### config.mk
export PLATFORM = asap7
export DESIGN_NAME = serial_y_tx
export DESIGN_NICKNAME = d
export VERILOG_FILES = /design/src/rtl/serial_y_pkg.sv /design/src/rtl/piso_shift_reg.sv /design/src/rtl/serial_y_tx.sv
export SDC_FILE = /design/constraint.sdc
export NUM_CORES = 1
export LEC_CHECK = 0
export ABC_AREA = 1
export BUFFER_PORTS_ARGS = -buffer_cell BUFx2_ASAP7_75t_R
export CORE_MARGIN = 2
export CORE_UTILIZATION = 45
export CORNER = TC
export CTS_BUF_LIST = BUFx16f_ASAP7_75t_R
export CTS_CLUSTER_DIAMETER = 8
export DETAILED_ROUTE_END_ITERATION = 12
export GPL_ROUTABILITY_DRIVEN = 0
export PLACE_DENSITY_LB_ADDON = 0.2
export SKIP_LAST_GASP = 1
export SYNTH_ARGS = -nofsm -noshare
export SYNTH_HDL_FRONTEND = slang
export SYNTH_SLANG_ARGS = --single-unit
### constraint.sdc
# times in ps, capacitances in fF
create_clock -name CLK -period 290 [get_ports CLK]
set_clock_uncertainty 10 [all_clocks]
set_input_delay 14.5 -clock CLK [delete_from_list [all_inputs] [get_ports CLK]]
set_output_delay 14.5 -clock CLK [all_outputs]
set_load 1 [all_outputs]
### src/rtl/serial_y_pkg.sv
// Shared definitions for the y serial line: state encoding and default word width.
// Used by serial_y_tx and by the matching receiver.
package serial_y_pkg;

  localparam int WIDTH_DEF = 8;

  typedef enum logic [2:0] {
    ST_IDLE  = 3'd0,
    ST_START = 3'd1,
    ST_DATA  = 3'd2,
    ST_PAR   = 3'd3,
    ST_STOP  = 3'd4
  } state_t;

endpackage

### src/rtl/piso_shift_reg.sv
// Parallel-load, serial-out shift register.
// sout always shows the bit that leaves next.
module piso_shift_reg #(
  parameter int WIDTH     = 8,
  parameter bit MSB_FIRST = 1'b1
) (
  input  logic             CLK,
  input  logic             RST,
  input  logic             load,
  input  logic             shift_en,
  input  logic [WIDTH-1:0] data_in,
  output logic             sout
);

  logic [WIDTH-1:0] q;

  always_ff @(posedge CLK) begin
    if (!RST) begin
      q <= '0;
    end else if (load) begin
      q <= data_in;
    end else if (shift_en) begin
      if (MSB_FIRST)
        q <= {q[WIDTH-2:0], 1'b0};
      else
        q <= {1'b0, q[WIDTH-1:1]};
    end
  end

  assign sout = MSB_FIRST ? q[WIDTH-1] : q[0];

endmodule

### src/rtl/serial_y_tx.sv
// Transmitter for the y serial line: start, WIDTH data bits, stop.
// Define SERIAL_Y_TX_PARITY_EN to add an even-parity bit after the data.
module serial_y_tx
  import serial_y_pkg::*;
#(
  parameter int WIDTH      = WIDTH_DEF,
  parameter bit MSB_FIRST  = 1'b1,
  parameter bit IDLE_LEVEL = 1'b0
) (
  input  logic             CLK,
  input  logic             RST,
  input  logic [WIDTH-1:0] data_in,
  input  logic             load,
  output logic             ready,
  output logic             y,
  output logic             busy,
  output logic             done
);

  localparam int CW = $clog2(WIDTH);

  state_t          state, state_d;
  logic [CW-1:0]   cnt, cnt_d;
  logic            y_d;
  logic            sout;
  logic            shift_en;
  logic            accept;

  assign ready  = (state == ST_IDLE) || (state == ST_STOP);
  assign accept = load && ready;
  assign busy   = (state != ST_IDLE);
  assign done   = (state == ST_STOP);

`ifdef SERIAL_Y_TX_PARITY_EN
  logic par_q;

  always_ff @(posedge CLK) begin
    if (!RST)
      par_q <= 1'b0;
    else if (accept)
      par_q <= ^data_in;
  end
`endif

  piso_shift_reg #(
    .WIDTH     (WIDTH),
    .MSB_FIRST (MSB_FIRST)
  ) u_piso (
    .CLK      (CLK),
    .RST      (RST),
    .load     (accept),
    .shift_en (shift_en),
    .data_in  (data_in),
    .sout     (sout)
  );

  // y is registered, so y_d is the level for the state being entered
  always_comb begin
    state_d  = state;
    cnt_d    = cnt;
    y_d      = IDLE_LEVEL;
    shift_en = 1'b0;
    unique case (state)
      ST_IDLE: begin
        if (accept) begin
          state_d = ST_START;
          cnt_d   = CW'(WIDTH - 1);
          y_d     = ~IDLE_LEVEL;
        end
      end
      ST_START: begin
        state_d  = ST_DATA;
        y_d      = sout;
        shift_en = 1'b1;
      end
      ST_DATA: begin
        if (cnt == '0) begin
`ifdef SERIAL_Y_TX_PARITY_EN
          state_d = ST_PAR;
          y_d     = par_q;
`else
          state_d = ST_STOP;
          y_d     = IDLE_LEVEL;
`endif
        end else begin
          cnt_d    = cnt - 1'b1;
          y_d      = sout;
          shift_en = 1'b1;
        end
      end
`ifdef SERIAL_Y_TX_PARITY_EN
      ST_PAR: begin
        state_d = ST_STOP;
        y_d     = IDLE_LEVEL;
      end
`endif
      ST_STOP: begin
        if (accept) begin
          state_d = ST_START;
          cnt_d   = CW'(WIDTH - 1);
          y_d     = ~IDLE_LEVEL;
        end else begin
          state_d = ST_IDLE;
        end
      end
      default: begin
        state_d = ST_IDLE;
        y_d     = IDLE_LEVEL;
      end
    endcase
  end

  always_ff @(posedge CLK) begin
    if (!RST) begin
      state <= ST_IDLE;
      cnt   <= '0;
      y     <= IDLE_LEVEL;
    end else begin
      state <= state_d;
      cnt   <= cnt_d;
      y     <= y_d;
    end
  end

endmodule

### asap7_excerpts/config.mk
# From asap7/config.mk (excerpt)
# A value set with ?= is a default, which the design's own settings replace.
export DONT_USE_CELLS          = *x1p*_ASAP7* *xp*_ASAP7*
export DONT_USE_CELLS          += SDF* ICG*
export MIN_ROUTING_LAYER       ?= M2
export MIN_CLK_ROUTING_LAYER   ?= M4
export MAX_ROUTING_LAYER       ?= M7
### asap7_excerpts/tech.lef
# From asap7/lef/asap7_tech_1x_201209.lef (excerpt)
LAYER M2
  TYPE ROUTING ;
  DIRECTION HORIZONTAL ;
  WIDTH 0.018 ;
  PITCH 0.045 0.036 ;
END M2
LAYER M3
  TYPE ROUTING ;
  DIRECTION VERTICAL ;
  PITCH 0.036 ;
  WIDTH 0.018 ;
END M3
LAYER M4
  TYPE ROUTING ;
  DIRECTION HORIZONTAL ;
  PITCH 0.048 ;
  WIDTH 0.024 ;
END M4
LAYER M5
  TYPE ROUTING ;
  DIRECTION VERTICAL ;
  PITCH 0.048 ;
  WIDTH 0.024 ;
END M5
LAYER M6
  TYPE ROUTING ;
  DIRECTION HORIZONTAL ;
  PITCH 0.064 ;
  WIDTH 0.032 ;
END M6
LAYER M7
  TYPE ROUTING ;
  DIRECTION VERTICAL ;
  PITCH 0.064 ;
  WIDTH 0.032 ;
  TYPE ROUTING ;
  DIRECTION VERTICAL ;
END M7
# From asap7/lef/asap7sc7p5t_28_R_1x_220121a.lef (excerpt)
SITE asap7sc7p5t
  CLASS CORE ;
  SIZE 0.054 BY 0.270 ;
END asap7sc7p5t
### asap7_excerpts/setRC.tcl
# From asap7/setRC.tcl (excerpt)
# kohm/um and fF/um, for estimates until the routed wires are extracted.
set_layer_rc -layer M2 -resistance 4.62311E-02 -capacitance 1.84542E-01
set_layer_rc -layer M3 -resistance 3.63251E-02 -capacitance 1.53955E-01
set_layer_rc -layer M4 -resistance 2.03083E-02 -capacitance 1.89434E-01
set_layer_rc -layer M5 -resistance 1.93005E-02 -capacitance 1.71593E-01
set_layer_rc -layer M6 -resistance 1.18619E-02 -capacitance 1.76146E-01
set_layer_rc -layer M7 -resistance 1.25311E-02 -capacitance 1.47030E-01
set_wire_rc -signal -resistance 3.23151E-02 -capacitance 1.73323E-01
set_wire_rc -clock -resistance 5.13971E-02 -capacitance 1.44549E-01
### asap7_excerpts/cells.lib
/* Excerpt of the cell library that the flow read, with its values unchanged. Cells: for some kinds
   of gate, the type with the most instances after synthesis of run 1. It also covers part of the
   worst setup path after layout of run 1. Some of that path's arcs have their delay table, with
   only the index points near the path's slews and loads. All files have the units and conditions of
   the first. Everything else is left out. */
/* asap7/lib/NLDM/asap7sc7p5t_INVBUF_RVT_TT_nldm_220122.lib.gz */
library (asap7sc7p5t_INVBUF_RVT_TT_nldm_211120) {
  delay_model : table_lookup;
  capacitive_load_unit (1,ff);
  leakage_power_unit : "1pW";
  time_unit : "1ps";
  voltage_unit : "1V";
  nom_temperature : 25;
  nom_voltage : 0.7;
  operating_conditions (PVT_0P7V_25C) {
    process : 1;
    temperature : 25;
    voltage : 0.7;
  }
  lu_table_template (delay_template_7x7_x1) {
    variable_1 : input_net_transition;
    variable_2 : total_output_net_capacitance;
  }
  cell (BUFx2_ASAP7_75t_R) {
    area : 0.0729;
    pin (Y) {
      direction : output;
      function : "A";
      timing () {
        related_pin : "A";
        timing_sense : positive_unate;
        timing_type : combinational;
        cell_rise (delay_template_7x7_x1) {
          index_1 ("20, 40");
          index_2 ("1.44, 2.88, 5.76");
          values ( \
            "22.2077, 25.515, 31.5351", \
            "27.6291, 31.04, 37.1229" \
          );
        }
      }
    }
    pin (A) {
      direction : input;
      capacitance : 0.534279;
    }
  }
  cell (BUFx3_ASAP7_75t_R) {
    area : 0.08748;
    pin (Y) {
      direction : output;
      function : "A";
      timing () {
        related_pin : "A";
        timing_sense : positive_unate;
        timing_type : combinational;
        cell_rise (delay_template_7x7_x1) {
          index_1 ("10, 20, 40");
          index_2 ("2.88, 5.76, 11.52");
          values ( \
            "19.5031, 23.7218, 31.6066", \
            "22.7706, 26.961, 34.7612", \
            "28.069, 32.3295, 40.228" \
          );
        }
      }
    }
    pin (A) {
      direction : input;
      capacitance : 0.62959;
    }
  }
  cell (INVx1_ASAP7_75t_R) {
    area : 0.04374;
    leakage_power () {
      value : 51.1588;
    }
    pin (Y) {
      direction : output;
      function : "!A";
      timing () {
        related_pin : "A";
        timing_sense : negative_unate;
        timing_type : combinational;
        cell_fall (delay_template_7x7_x1) {
          index_1 ("20, 40");
          index_2 ("1.44, 2.88");
          values ( \
            "13.3743, 18.4017", \
            "17.8226, 24.5832" \
          );
        }
      }
    }
    pin (A) {
      direction : input;
      capacitance : 0.619928;
    }
  }
}
/* asap7/lib/NLDM/asap7sc7p5t_OA_RVT_TT_nldm_211120.lib.gz */
library (asap7sc7p5t_OA_RVT_TT_nldm_211120) {
  cell (OAI21x1_ASAP7_75t_R) {
    area : 0.11664;
    leakage_power () {
      value : 140.085;
    }
    pin (Y) {
      direction : output;
      function : "(!A1 * !A2) + (!B)";
    }
    pin (A1) {
      direction : input;
      capacitance : 1.1124;
    }
    pin (A2) {
      direction : input;
      capacitance : 0.952497;
    }
    pin (B) {
      direction : input;
      capacitance : 1.25069;
    }
  }
}
/* asap7/lib/NLDM/asap7sc7p5t_SEQ_RVT_TT_nldm_220123.lib */
library (asap7sc7p5t_SEQ_RVT_TT_nldm_220123) {
  lu_table_template (delay_template_7x7) {
    variable_1 : input_net_transition;
    variable_2 : total_output_net_capacitance;
  }
  cell (DFFHQNx1_ASAP7_75t_R) {
    area : 0.2916;
    leakage_power () {
      value : 229.737;
    }
    pin (QN) {
      direction : output;
      function : "IQN";
      timing () {
        related_pin : "CLK";
        timing_sense : non_unate;
        timing_type : rising_edge;
        cell_fall (delay_template_7x7) {
          index_1 ("5, 10");
          index_2 ("1.44, 2.88, 5.76");
          values ( \
            "50.6291, 58.9449, 71.3712", \
            "52.3665, 60.6831, 73.1098" \
          );
        }
      }
    }
    pin (CLK) {
      direction : input;
      capacitance : 0.474736;
    }
    pin (D) {
      direction : input;
      capacitance : 0.558822;
    }
    ff (IQN,IQNN) {
      clocked_on : "CLK";
      next_state : "!D";
    }
  }
}
/* asap7/lib/NLDM/asap7sc7p5t_SIMPLE_RVT_TT_nldm_211120.lib.gz */
library (asap7sc7p5t_SIMPLE_RVT_TT_nldm_211120) {
  lu_table_template (delay_template_7x7_x1) {
    variable_1 : input_net_transition;
    variable_2 : total_output_net_capacitance;
  }
  cell (NAND2x1_ASAP7_75t_R) {
    area : 0.08748;
    leakage_power () {
      value : 91.2355;
    }
    pin (Y) {
      direction : output;
      function : "(!A) + (!B)";
      timing () {
        related_pin : "B";
        timing_sense : negative_unate;
        timing_type : combinational;
        cell_rise (delay_template_7x7_x1) {
          index_1 ("20, 40, 80");
          index_2 ("0.72, 1.44, 2.88, 5.76, 11.52");
          values ( \
            "13.3084, 16.7799, 22.6515, 34.1504, 57.0868", \
            "17.7759, 22.5123, 29.8862, 41.8162, 64.6018", \
            "24.1527, 30.6965, 40.686, 55.8825, 79.3889" \
          );
        }
      }
    }
    pin (A) {
      direction : input;
      capacitance : 0.990183;
    }
    pin (B) {
      direction : input;
      capacitance : 0.990331;
    }
  }
}
; ---- Use of the excerpt's cells after synthesis of run 1
[synth_cells_by_type]
columns = cell_type, count, total_area_um2
row1 = INVx1, 22, 0.962
row2 = DFFHQNx1, 15, 4.374
row3 = OAI21x1, 15, 1.750
row4 = NAND2x1, 13, 1.137
row5 = BUFx2, 3, 0.219
row6 = other types (15), 42, 5.161
row7 = all cells, 110, 13.603

; ---- Slew, load and delay along the final worst setup path of run 1
; With extracted wires. A load is pins plus wire; the timer also models wire resistance, so a delay can differ from the table's value at that load.
[layout_launch]
path_type = reg-to-output
launch_clock_arrival_ps = 35.2
[layout_path_arcs]
columns = cell_type, arc, edges, input_wire_delay_ps, in_slew_ps, fanout, load_fF, cell_delay_ps, t_out_ps
row1 = DFFHQNx1, CLK->QN, rise->fall, 0.0, 8.8, 4, 4.53, 67.2, 102.4
row2 = NAND2x1, B->Y, fall->rise, 0.3, 47.7, 2, 2.95, 32.2, 134.9
row3 = BUFx3, A->Y, rise->rise, 0.2, 38.2, 10, 10.81, 38.1, 173.1
row4 = INVx1, A->Y, rise->fall, 0.4, 37.9, 2, 1.63, 18.2, 191.7
row5 = NAND2x1, B->Y, fall->rise, 0.1, 20.3, 1, 0.55, 12.5, 204.4
row6 = BUFx2, A->Y, rise->rise, 0.0, 22.3, 1, 1.34, 22.5, 226.9
[layout_capture]
t_arrival_ps = 227.1
t_required_ps = 265.5
setup_slack_ps = 38.4

==> flow_summary.toml, run 1 <==
[layout]
drive_above_1_share_pct = 28.1
multi_input_area_um2 = 7.68
fillCellCount = 171
layout.nets = 140
regArea_um2 = 4.37
final-instance-count-excl-fill = 166
syn_to_final_growth_pct = 22.4
postLayoutCellArea_um2 = 16.7
antenna_cells = 0
fin_util_pct = 60.1

[min_path]
hold_depth = 4
worstHoldEndpoint = "u_piso.q[0]"
min_from = "data_in[0]"
hold_class = "in -> reg"

[drt]
wl_m4_um = 13
wl_per_cell_um = 1.35
drc = 0
m3_length_um = 108
via_count = 902
wl_um = 224
vias_per_cell = 5.43
first_iter_violations = 17
drtPass1Iterations = 2
drtAntennaViolNets = 0
routedLengthm2_um = 89

[timing]
rsz0062_at_grt = "no"
fmaxAchievable_mhz = 3970
tns_ps = 0
fin_crit_ps = 252
tightest_slew_ps = 121
maxSlewHeadroom_pct = 62.2
fin_crit_sh_pct = 86.8
hold_ws_ps = 11.6
drv_slew = 0
finalHoldViolations = 0
setup_viol = 0

[critical_path]
regToRegSetupSlack_ps = 43
cp.arrival_ps = 227
cp.required_ps = 266
r2r_start = "state[2]"
cp-start-kind = "flip-flop"
regToRegEndpoint = "u_piso.q[7]"
reg2reg_depth = 6
crit_fanout = 10
path_class = "reg -> out"
crit_path_end_kind = "output port"

[job]
maxCapViolCount = 0

[cts]
root_buffer = "BUFx16f"
clkTransAtPathRegs_ps = 9
tritoncts = "done"
clock_sinks = 15
cts_made_buffers = 3
cts_buffer_depth = 2
cts_resized = 0
clk_latency_ps = 36
cts_htree_levels = 1

[pwr]
peakVddDrop_uv = 10700
p_per_area_nw_per_um2 = 13000
p_leak_nw = 13.6

[synth]
yosysWarnings = 1
avgSynthCellArea_um2 = 0.124
synth_area_um2 = 13.6
yosysTopAreaCell = "DFFHQNx1"
ys_types = 20
yosysTopAreaCellShare_pct = 32.2
ys_seq_elements = 15
synth_area_leaders = "DFFHQNx1, OAI21x1, NAND3x1, AOI21x1, NAND2x1"
synth-seq-area-share_pct = 32.2
synth_cells = 110
syn-num-nets = 121

[floorplan]
rows = 19
die_h_um = 9.50
die_area_um2 = 90.2
die_w_um = 9.50
num_io_pins = 15
start_util_pct = 49.1
core-area_um2 = 27.7

[global_route]
grt-ovfl-total = 0
grt_usage_pct = 3.24
grt_pass1_wl_um = 377
grt_pass1_vias = 831
grt_max_degree = 11

[place]
portBuffers = 14
placed_cell_area_um2 = 15.5
dpl.cell_count = 160
hpwl_um = 177

[run_status]
outcome = "complete, no violations"
[kinds of logic after synthesis]
| family | after synthesis | synth area share (%) |
|---|---|---|
| flops | 15 | 32.2 |
| fa+ha+maj | 1 | 0.965 |
| compound gates | 30 | 25.1 |
| xor+xnor | 1 | 1.18 |
| simple gates | 35 | 29.3 |
| buf+inv | 28 | 11.4 |
[registers in the layout, summed over array words and instances (netlist names)]
| name | flops |
|---|---|
| y | 1 |
| u_piso.q | 8 |
| state | 3 |
| cnt | 3 |
[metal layers]
| layer | GRT usage [%] | part of all wire (%) | vias up |
|---|---|---|---|
| M1 | - | - | 381 |
| M2 | 6.71 | 40 | 476 |
| M3 | 6.21 | 48 | 30 |
| M4 | 1.81 | 5.8 | 15 |
| M5 | 1.10 | 5.4 | 0 |
| M6 | 0 | 0 | 0 |
| M7 | 0 | 0 | - |
[worst max path at each step]
stage / start / endpoint / slack [ps]
floorplan: state[1] / y / 45
global placement: state[1] / cnt[0] / 45
detailed placement: state[2] / u_piso.q[2] / 45
CTS: state[1] / busy / 38
global route: state[1] / busy / 33
finish: state[1] / busy / 38
[layout by cell type (no fill, tap or decap), types with 2 or more instances in the layout]
master,netlist,final
INVx1,22,22
BUFx2,3,16
OAI21x1,15,15
DFFHQNx1,15,15
NAND2x1,13,13
AOI21x1,11,11
NAND3x1,9,9
NOR2x1,3,3
AND2x2,3,3
BUFx16f,0,3
BUFx3,0,3
NOR2x2,2,2
NAND2x2,2,2
OA21x2,2,2
AO21x1,2,2
[cell usage after synthesis]
cell / instances
NAND3x1: 9
NOR2x1: 3
AND3x2: 1
INVx1: 22
INVx3: 1
DFFHQNx1: 15
AOI21x1: 11
XOR2x2: 1
MAJx2: 1
NAND2x2: 2
NAND2x1: 13
OAI21x1: 15
AND2x2: 3
BUFx2: 3
BUFx6f: 2
OR3x1: 1
AND4x1: 1
AO21x1: 2
OA21x2: 2
NOR2x2: 2
[critical path: stages (launching register included)]
cell and delay [ps]:
DFFHQNx1 67, NAND2x1 32, BUFx3 38, INVx1 18, NAND2x1 13, BUFx2 23
[metrics by stage]
stage	worst slack, ps	total power [mW]
finish	38.4	0.217
global route	32.7	0.222
CTS	38.3	0.218
detailed placement	44.6	0.119
global placement	45.2	0.118
floorplan	44.7	0.111
[what timing repair did]
item                       4_1_cts  5_1_grt
hold buffers                     2        0
hold endpoints to repair         3        0
setup buffers                    0        0
setup endpoints to repair        0        0
[final cells by class]
| cell class | count | share of cell area [%] |
|---|---|---|
| clock buffers | 3 | 5.78 |
| well taps | 38 | 6.65 |
| multi-input cells | 67 | 46.1 |
| clock inverters | 1 | 0.350 |
| inverters | 23 | 6.22 |
| flip-flops and latches | 15 | 26.3 |
| repair buffers | 19 | 8.58 |
[power breakdown]
group | total, mW | internal, mW | switching, mW
logic | 0.0448 | 0.0174 | 0.0274
registers | 0.0731 | 0.0690 | 0.00409
clock network | 0.0992 | 0.0723 | 0.0269
total | 0.217 | 0.159 | 0.0584
Power figures use the tool's default switching activity.
==> run 2: changes to the inputs <==
- SYNTH_HIERARCHICAL: not set -> 1
- SYNTH_MINIMUM_KEEP_SIZE: not set -> 0
==> run 2 against run 1 <==
Effect of this change: clock power decreased by 0.5%; fmax fell by 2.0%; routed wire length down 12%; die area shrank 5.8%; via count shrank 12%; first-iteration DRC count is 76% higher; non-clock buffer count up 2.
==> flow_summary.toml, run 2 <==
[run_status]
outcome = "complete, no violations"

[cts]
clk_latency_ps = 36
clkTransAtPathRegs_ps = 9
postCtsSetupRepairBufs = 0
tritoncts = "done"
cts_made_buffers = 3
clock_sinks = 15
cts_htree_levels = 1
cts_buffer_depth = 2
root_buffer = "BUFx16f"

[timing]
drv_slew = 0
maxSlewHeadroom_pct = 69.0
rsz0062_at_grt = "no"
finalHoldViolations = 0
tightest_slew_ps = 99.2
hold_ws_ps = 9.01
tns_ps = 0
setup_viol = 0
fin_crit_sh_pct = 88.5
fin_crit_ps = 257
fmaxAchievable_mhz = 3900

[place]
portBuffers = 14
hpwl_um = 159
placed_cell_area_um2 = 14.2

[drt]
drtPass1Iterations = 3
wl_per_cell_um = 1.30
first_iter_violations = 30
via_count = 795
drc = 0
wl_um = 198
vias_per_cell = 5.23
drtAntennaViolNets = 0

[layout]
antenna_cells = 0
postLayoutCellArea_um2 = 15.5
layout.nets = 128
syn_to_final_growth_pct = 26.2
largestRegisters = "u_piso/q x8, cnt x3, state x3"
top_register = "u_piso/q"
layout_commonest_cell = "BUFx2"
largest_register_ffs = 8
mostFrequentLayoutCells = "BUFx2, DFFHQNx1, AOI21x1"
drive_above_1_share_pct = 37.1

[floorplan]
die_area_um2 = 85.0
rows = 18
core-area_um2 = 24.9
die_h_um = 9.22
die_w_um = 9.22
num_io_pins = 15
start_util_pct = 49.2

[min_path]
hold_class = "in -> reg"
hold_depth = 4

[critical_path]
cp.depth = 7
crit_chain = "INVx1 -> AND3x1 -> OR2x6 -> INVx4 -> NAND2x2 -> OAI21x1 -> AOI21x1"
path_buf_inv = 2
cp.arrival_ps = 266
crit_family = "simple AND/OR/NAND/NOR gates"
cp-start-kind = "flip-flop"
path_class = "reg -> reg"
max_stage_delay_ps = 70
crit_fanout = 10
cp.required_ps = 299
reg2reg_depth = 7
slowest_stage = "DFFHQNx1"
crit_path_end_kind = "flip-flop"

[synth]
synth-seq-area-share_pct = 35.7
async_flop_share_pct = 0
yosysMostFrequentCell = "DFFHQNx1"
ys_seq_elements = 15
yosysTopAreaCellShare_pct = 35.7
synth_area_leaders = "DFFHQNx1, AOI21x1, OAI21x1, NOR2x1, AND2x2"
ys_types = 22
synth_area_um2 = 12.3
avgSynthCellArea_um2 = 0.129
yosysWarnings = 33
synth.top_cells.by_count = "DFFHQNx1, AOI21x1, OAI21x1"
synth_cells = 95
yosysTopAreaCell = "DFFHQNx1"
syn-num-nets = 106
synthFlopType = "DFFHQNx1"

[global_route]
grt_usage_pct = 3.10
grt_max_degree = 17
grt_pass1_vias = 855
grt-ovfl-total = 0
grt_pass1_wl_um = 347

[job]
maxCapViolCount = 0

[pwr]
p_seq_share_pct = 34.4
p_leak_nw = 13.3
internal-power_mw = 0.159
peakVddDrop_uv = 6200
clkPwrFrac_pct = 46.5
p_per_area_nw_per_um2 = 13700
switchingPower_mw = 0.0531
netSwitchingFraction_pct = 25.0
power_frac_comb_pct = 19.1
## run 2: repair_timing
| action | 4_1_cts | 5_1_grt |
|---|---|---|
| hold buffers | 4 | 0 |
| endpoints found under the hold margin | 4 | 0 |
| resized for setup | 0 | 0 |
## run 2: routing by layer
layer,global-route usage [%],routed length (µm),vias to the layer above
M2,6.45,84,411
M5,2.04,13,0
M1,-,-,349
M7,0,0,-
M4,1.64,12,12
M6,0,0,0
M3,5.23,87,23
## run 2: worst paths after layout
check        startpoint          end  slack [ps]
min          data_in[0]  u_piso/q[0]           9
max reg2reg    state[0]  u_piso/q[5]          33
min reg2reg      cnt[1]       cnt[1]          55
max            state[0]  u_piso/q[5]          33
## run 2: worst reg2reg max path, stage delays in order (launching register included)
cell      delay, ps
DFFHQNx1         70
INVx1            22
AND3x1           35
OR2x6            32
INVx4             9
NAND2x2          27
OAI21x1          20
AOI21x1          14
## run 2: kinds of logic (layout without fill, tap and decap cells)
group           after synthesis  in the layout  synth area share (%)
buf+inv                      16             37                  8.56
compound gates               25             25                  23.1
xor+xnor                      1              1                  1.31
simple gates                 38             38                  31.4
flops                        15             15                  35.7
## run 2: power groups by stage
stage	registers [mW]	clock network [mW]	logic [mW]
6_report	0.0731	0.0987	0.0405
3_5_place_dp	0.0743	0	0.0398
2_1_floorplan	0.0743	0	0.0340
5_1_grt	0.0733	0.101	0.0427
3_3_place_gp	0.0743	0	0.0394
4_1_cts	0.0731	0.0993	0.0409
## run 2: area by class of cell
type / instances / area [µm²]
clock buffer: 3 / 0.962
clock inverter: 1 / 0.0583
fill: 153 / 9.46
inverter: 12 / 0.612
multi-input combinational: 64 / 6.84
sequential: 15 / 4.37
tap: 36 / 1.05
timing repair buffer: 21 / 1.57
## run 2: stage by stage
stage          worst slack, ps  util [%]  instances  power [mW]
6_report                  33.4      62.0        152       0.212
5_1_grt                   22.8      62.0        152       0.217
4_1_cts                   33.1      62.0        152       0.213
3_5_place_dp              34.9      56.8        144       0.114
3_3_place_gp              35.9      56.8        144       0.114
2_1_floorplan             23.4         -         95       0.108
==> run 3: changes to the inputs <==
- CORE_UTILIZATION: 45 -> 35
==> run 3 against run 2 <==
Effect of this change: worst hold slack gained 0.81 ps; critical path depth grew 1; sequential power is essentially flat; combinational power about the same; register-to-register slack about the same; total power down 0.85%; core utilization decreased by 15 points; sequential share of layout area down 0.24 points; count of clock-buffer cells in the layout unchanged; largest power group unchanged.
==> flow_summary.toml, run 3 (synthesized netlist as in run 2, its figures left out) <==
[pwr]
p_leak_nw = 13.3
switchingPower_mw = 0.0516
p_per_area_nw_per_um2 = 13500
p_total_mw = 0.210
peakVddDrop_uv = 6480
power_frac_comb_pct = 19.1
internal-power_mw = 0.159
clkPwrFrac_pct = 46.1
netSwitchingFraction_pct = 24.5
p_seq_share_pct = 34.7

[timing]
tns_ps = 0
tightest_slew_ps = 101
setup_viol = 0
maxSlewHeadroom_pct = 68.6
finalHoldViolations = 0
drv_slew = 0
fin_crit_ps = 256
rsz0062_at_grt = "no"
fmaxAchievable_mhz = 3900
fin_crit_sh_pct = 88.3

[layout]
largest_register_ffs = 8
syn_to_final_growth_pct = 27.2
largestRegisters = "u_piso/q x8, cnt x3, state x3"
multi_input_area_um2 = 6.84
regArea_um2 = 4.37
mostFrequentLayoutCells = "BUFx2, DFFHQNx1, AOI21x1"
drive_above_1_share_pct = 35.7
top_register = "u_piso/q"
layout_commonest_cell = "BUFx2"
fillCellCount = 180
antenna_cells = 0
layout.nets = 127

[floorplan]
start_util_pct = 37.1
num_io_pins = 15
rows = 21
die_area_um2 = 98.4
die_h_um = 9.92
die_w_um = 9.92
core-area_um2 = 33.1

[global_route]
grt-ovfl-total = 0
grt_max_degree = 24
grt_usage_pct = 2.65
grt_pass1_vias = 787
grt_pass1_wl_um = 339

[place]
hpwl_um = 150
portBuffers = 14

[critical_path]
crit_fanout = 10
cp-start-kind = "flip-flop"
cp.required_ps = 300
path_class = "reg -> reg"
crit_path_end_kind = "flip-flop"
regToRegEndpoint = "u_piso/q[6]"
cp.arrival_ps = 266
reg2reg_depth = 8
r2r_start = "cnt[1]"
regToRegSetupSlack_ps = 34

[cts]
cts_made_buffers = 3
clkTransAtPathRegs_ps = 9
cts_resized = 0
postCtsSetupRepairBufs = 0
clock_sinks = 15
clk_latency_ps = 36
cts_buffer_depth = 2
root_buffer = "BUFx16f"
hold_buffers = 4
tritoncts = "done"
cts_htree_levels = 1

[run_status]
outcome = "complete, no violations"

[drt]
drtAntennaViolNets = 0
drtPass1Iterations = 2
vias_per_cell = 4.91
first_iter_violations = 19
via_count = 771
wl_per_cell_um = 1.21
drc = 0
wl_um = 190

[min_path]
hold_class = "in -> reg"
min_from = "data_in[0]"
hold_depth = 4
worstHoldEndpoint = "u_piso/q[0]"

[job]
maxCapViolCount = 0
## run 3: cell types whose count changed in the layout (fill, tap and decap cells not counted)
| cell | change |
|---|---|
| INVx1 | +1 |
| BUFx6f | +1 |
| BUFx3 | -2 |
| INVx2 | -1 |
## run 3: critical path: stages, from the launching register on
cell	delay, ps
DFFHQNx1	67
NAND2x2	22
NOR2x1	21
NOR2x2	18
OR2x6	31
INVx4	9
NAND2x2	26
OAI21x1	19
AOI21x1	14
## run 3: layout make-up
cell class	count	area share, %
Multi-Input combinational cell	64	43.8
Sequential cell	15	28.0
Timing Repair Buffer	20	9.91
Tap cell	42	7.85
Clock buffer	3	6.17
Inverter	12	3.93
Clock inverter	1	0.280
## run 3: worst max path at each step
stage	start	endpoint	slack [ps]	depth (start not counted)
floorplan	cnt[0]	u_piso/q[1]	23	9
global placement	cnt[1]	u_piso/q[6]	35	8
detailed placement	cnt[1]	u_piso/q[7]	34	8
CTS	cnt[1]	u_piso/q[6]	33	8
global route	cnt[1]	u_piso/q[5]	23	8
finish	cnt[1]	u_piso/q[6]	34	8
## run 3: power groups by stage
stage	Clock, mW	Sequential [mW]	Combinational, mW
after global routing	0.101	0.0733	0.0427
final	0.0971	0.0731	0.0403
after CTS	0.0984	0.0731	0.0408
after global placement	0	0.0743	0.0396
after detailed placement	0	0.0742	0.0398
after floorplan	0	0.0743	0.0340
## run 3: routing by layer
metal	vias up	track usage (%)	wire, µm
M7	-	0	0
M6	0	0	0
M5	0	1.58	12
M4	10	1.80	17
M3	27	3.94	74
M2	388	5.96	84
M1	346	-	-
## run 3: through the flow
stage	area (µm²)	util, %	hold slack, ps	std cells	setup WS (ps)
floorplan	12.3	-	4.96	95	23.4
global placement	14.3	43.3	26.3	149	35.2
detailed placement	14.3	43.3	26.5	149	34.3
CTS	15.6	47.2	9.42	157	32.9
global route	15.6	47.2	9.81	157	22.8
finish	15.6	47.2	9.82	157	33.8
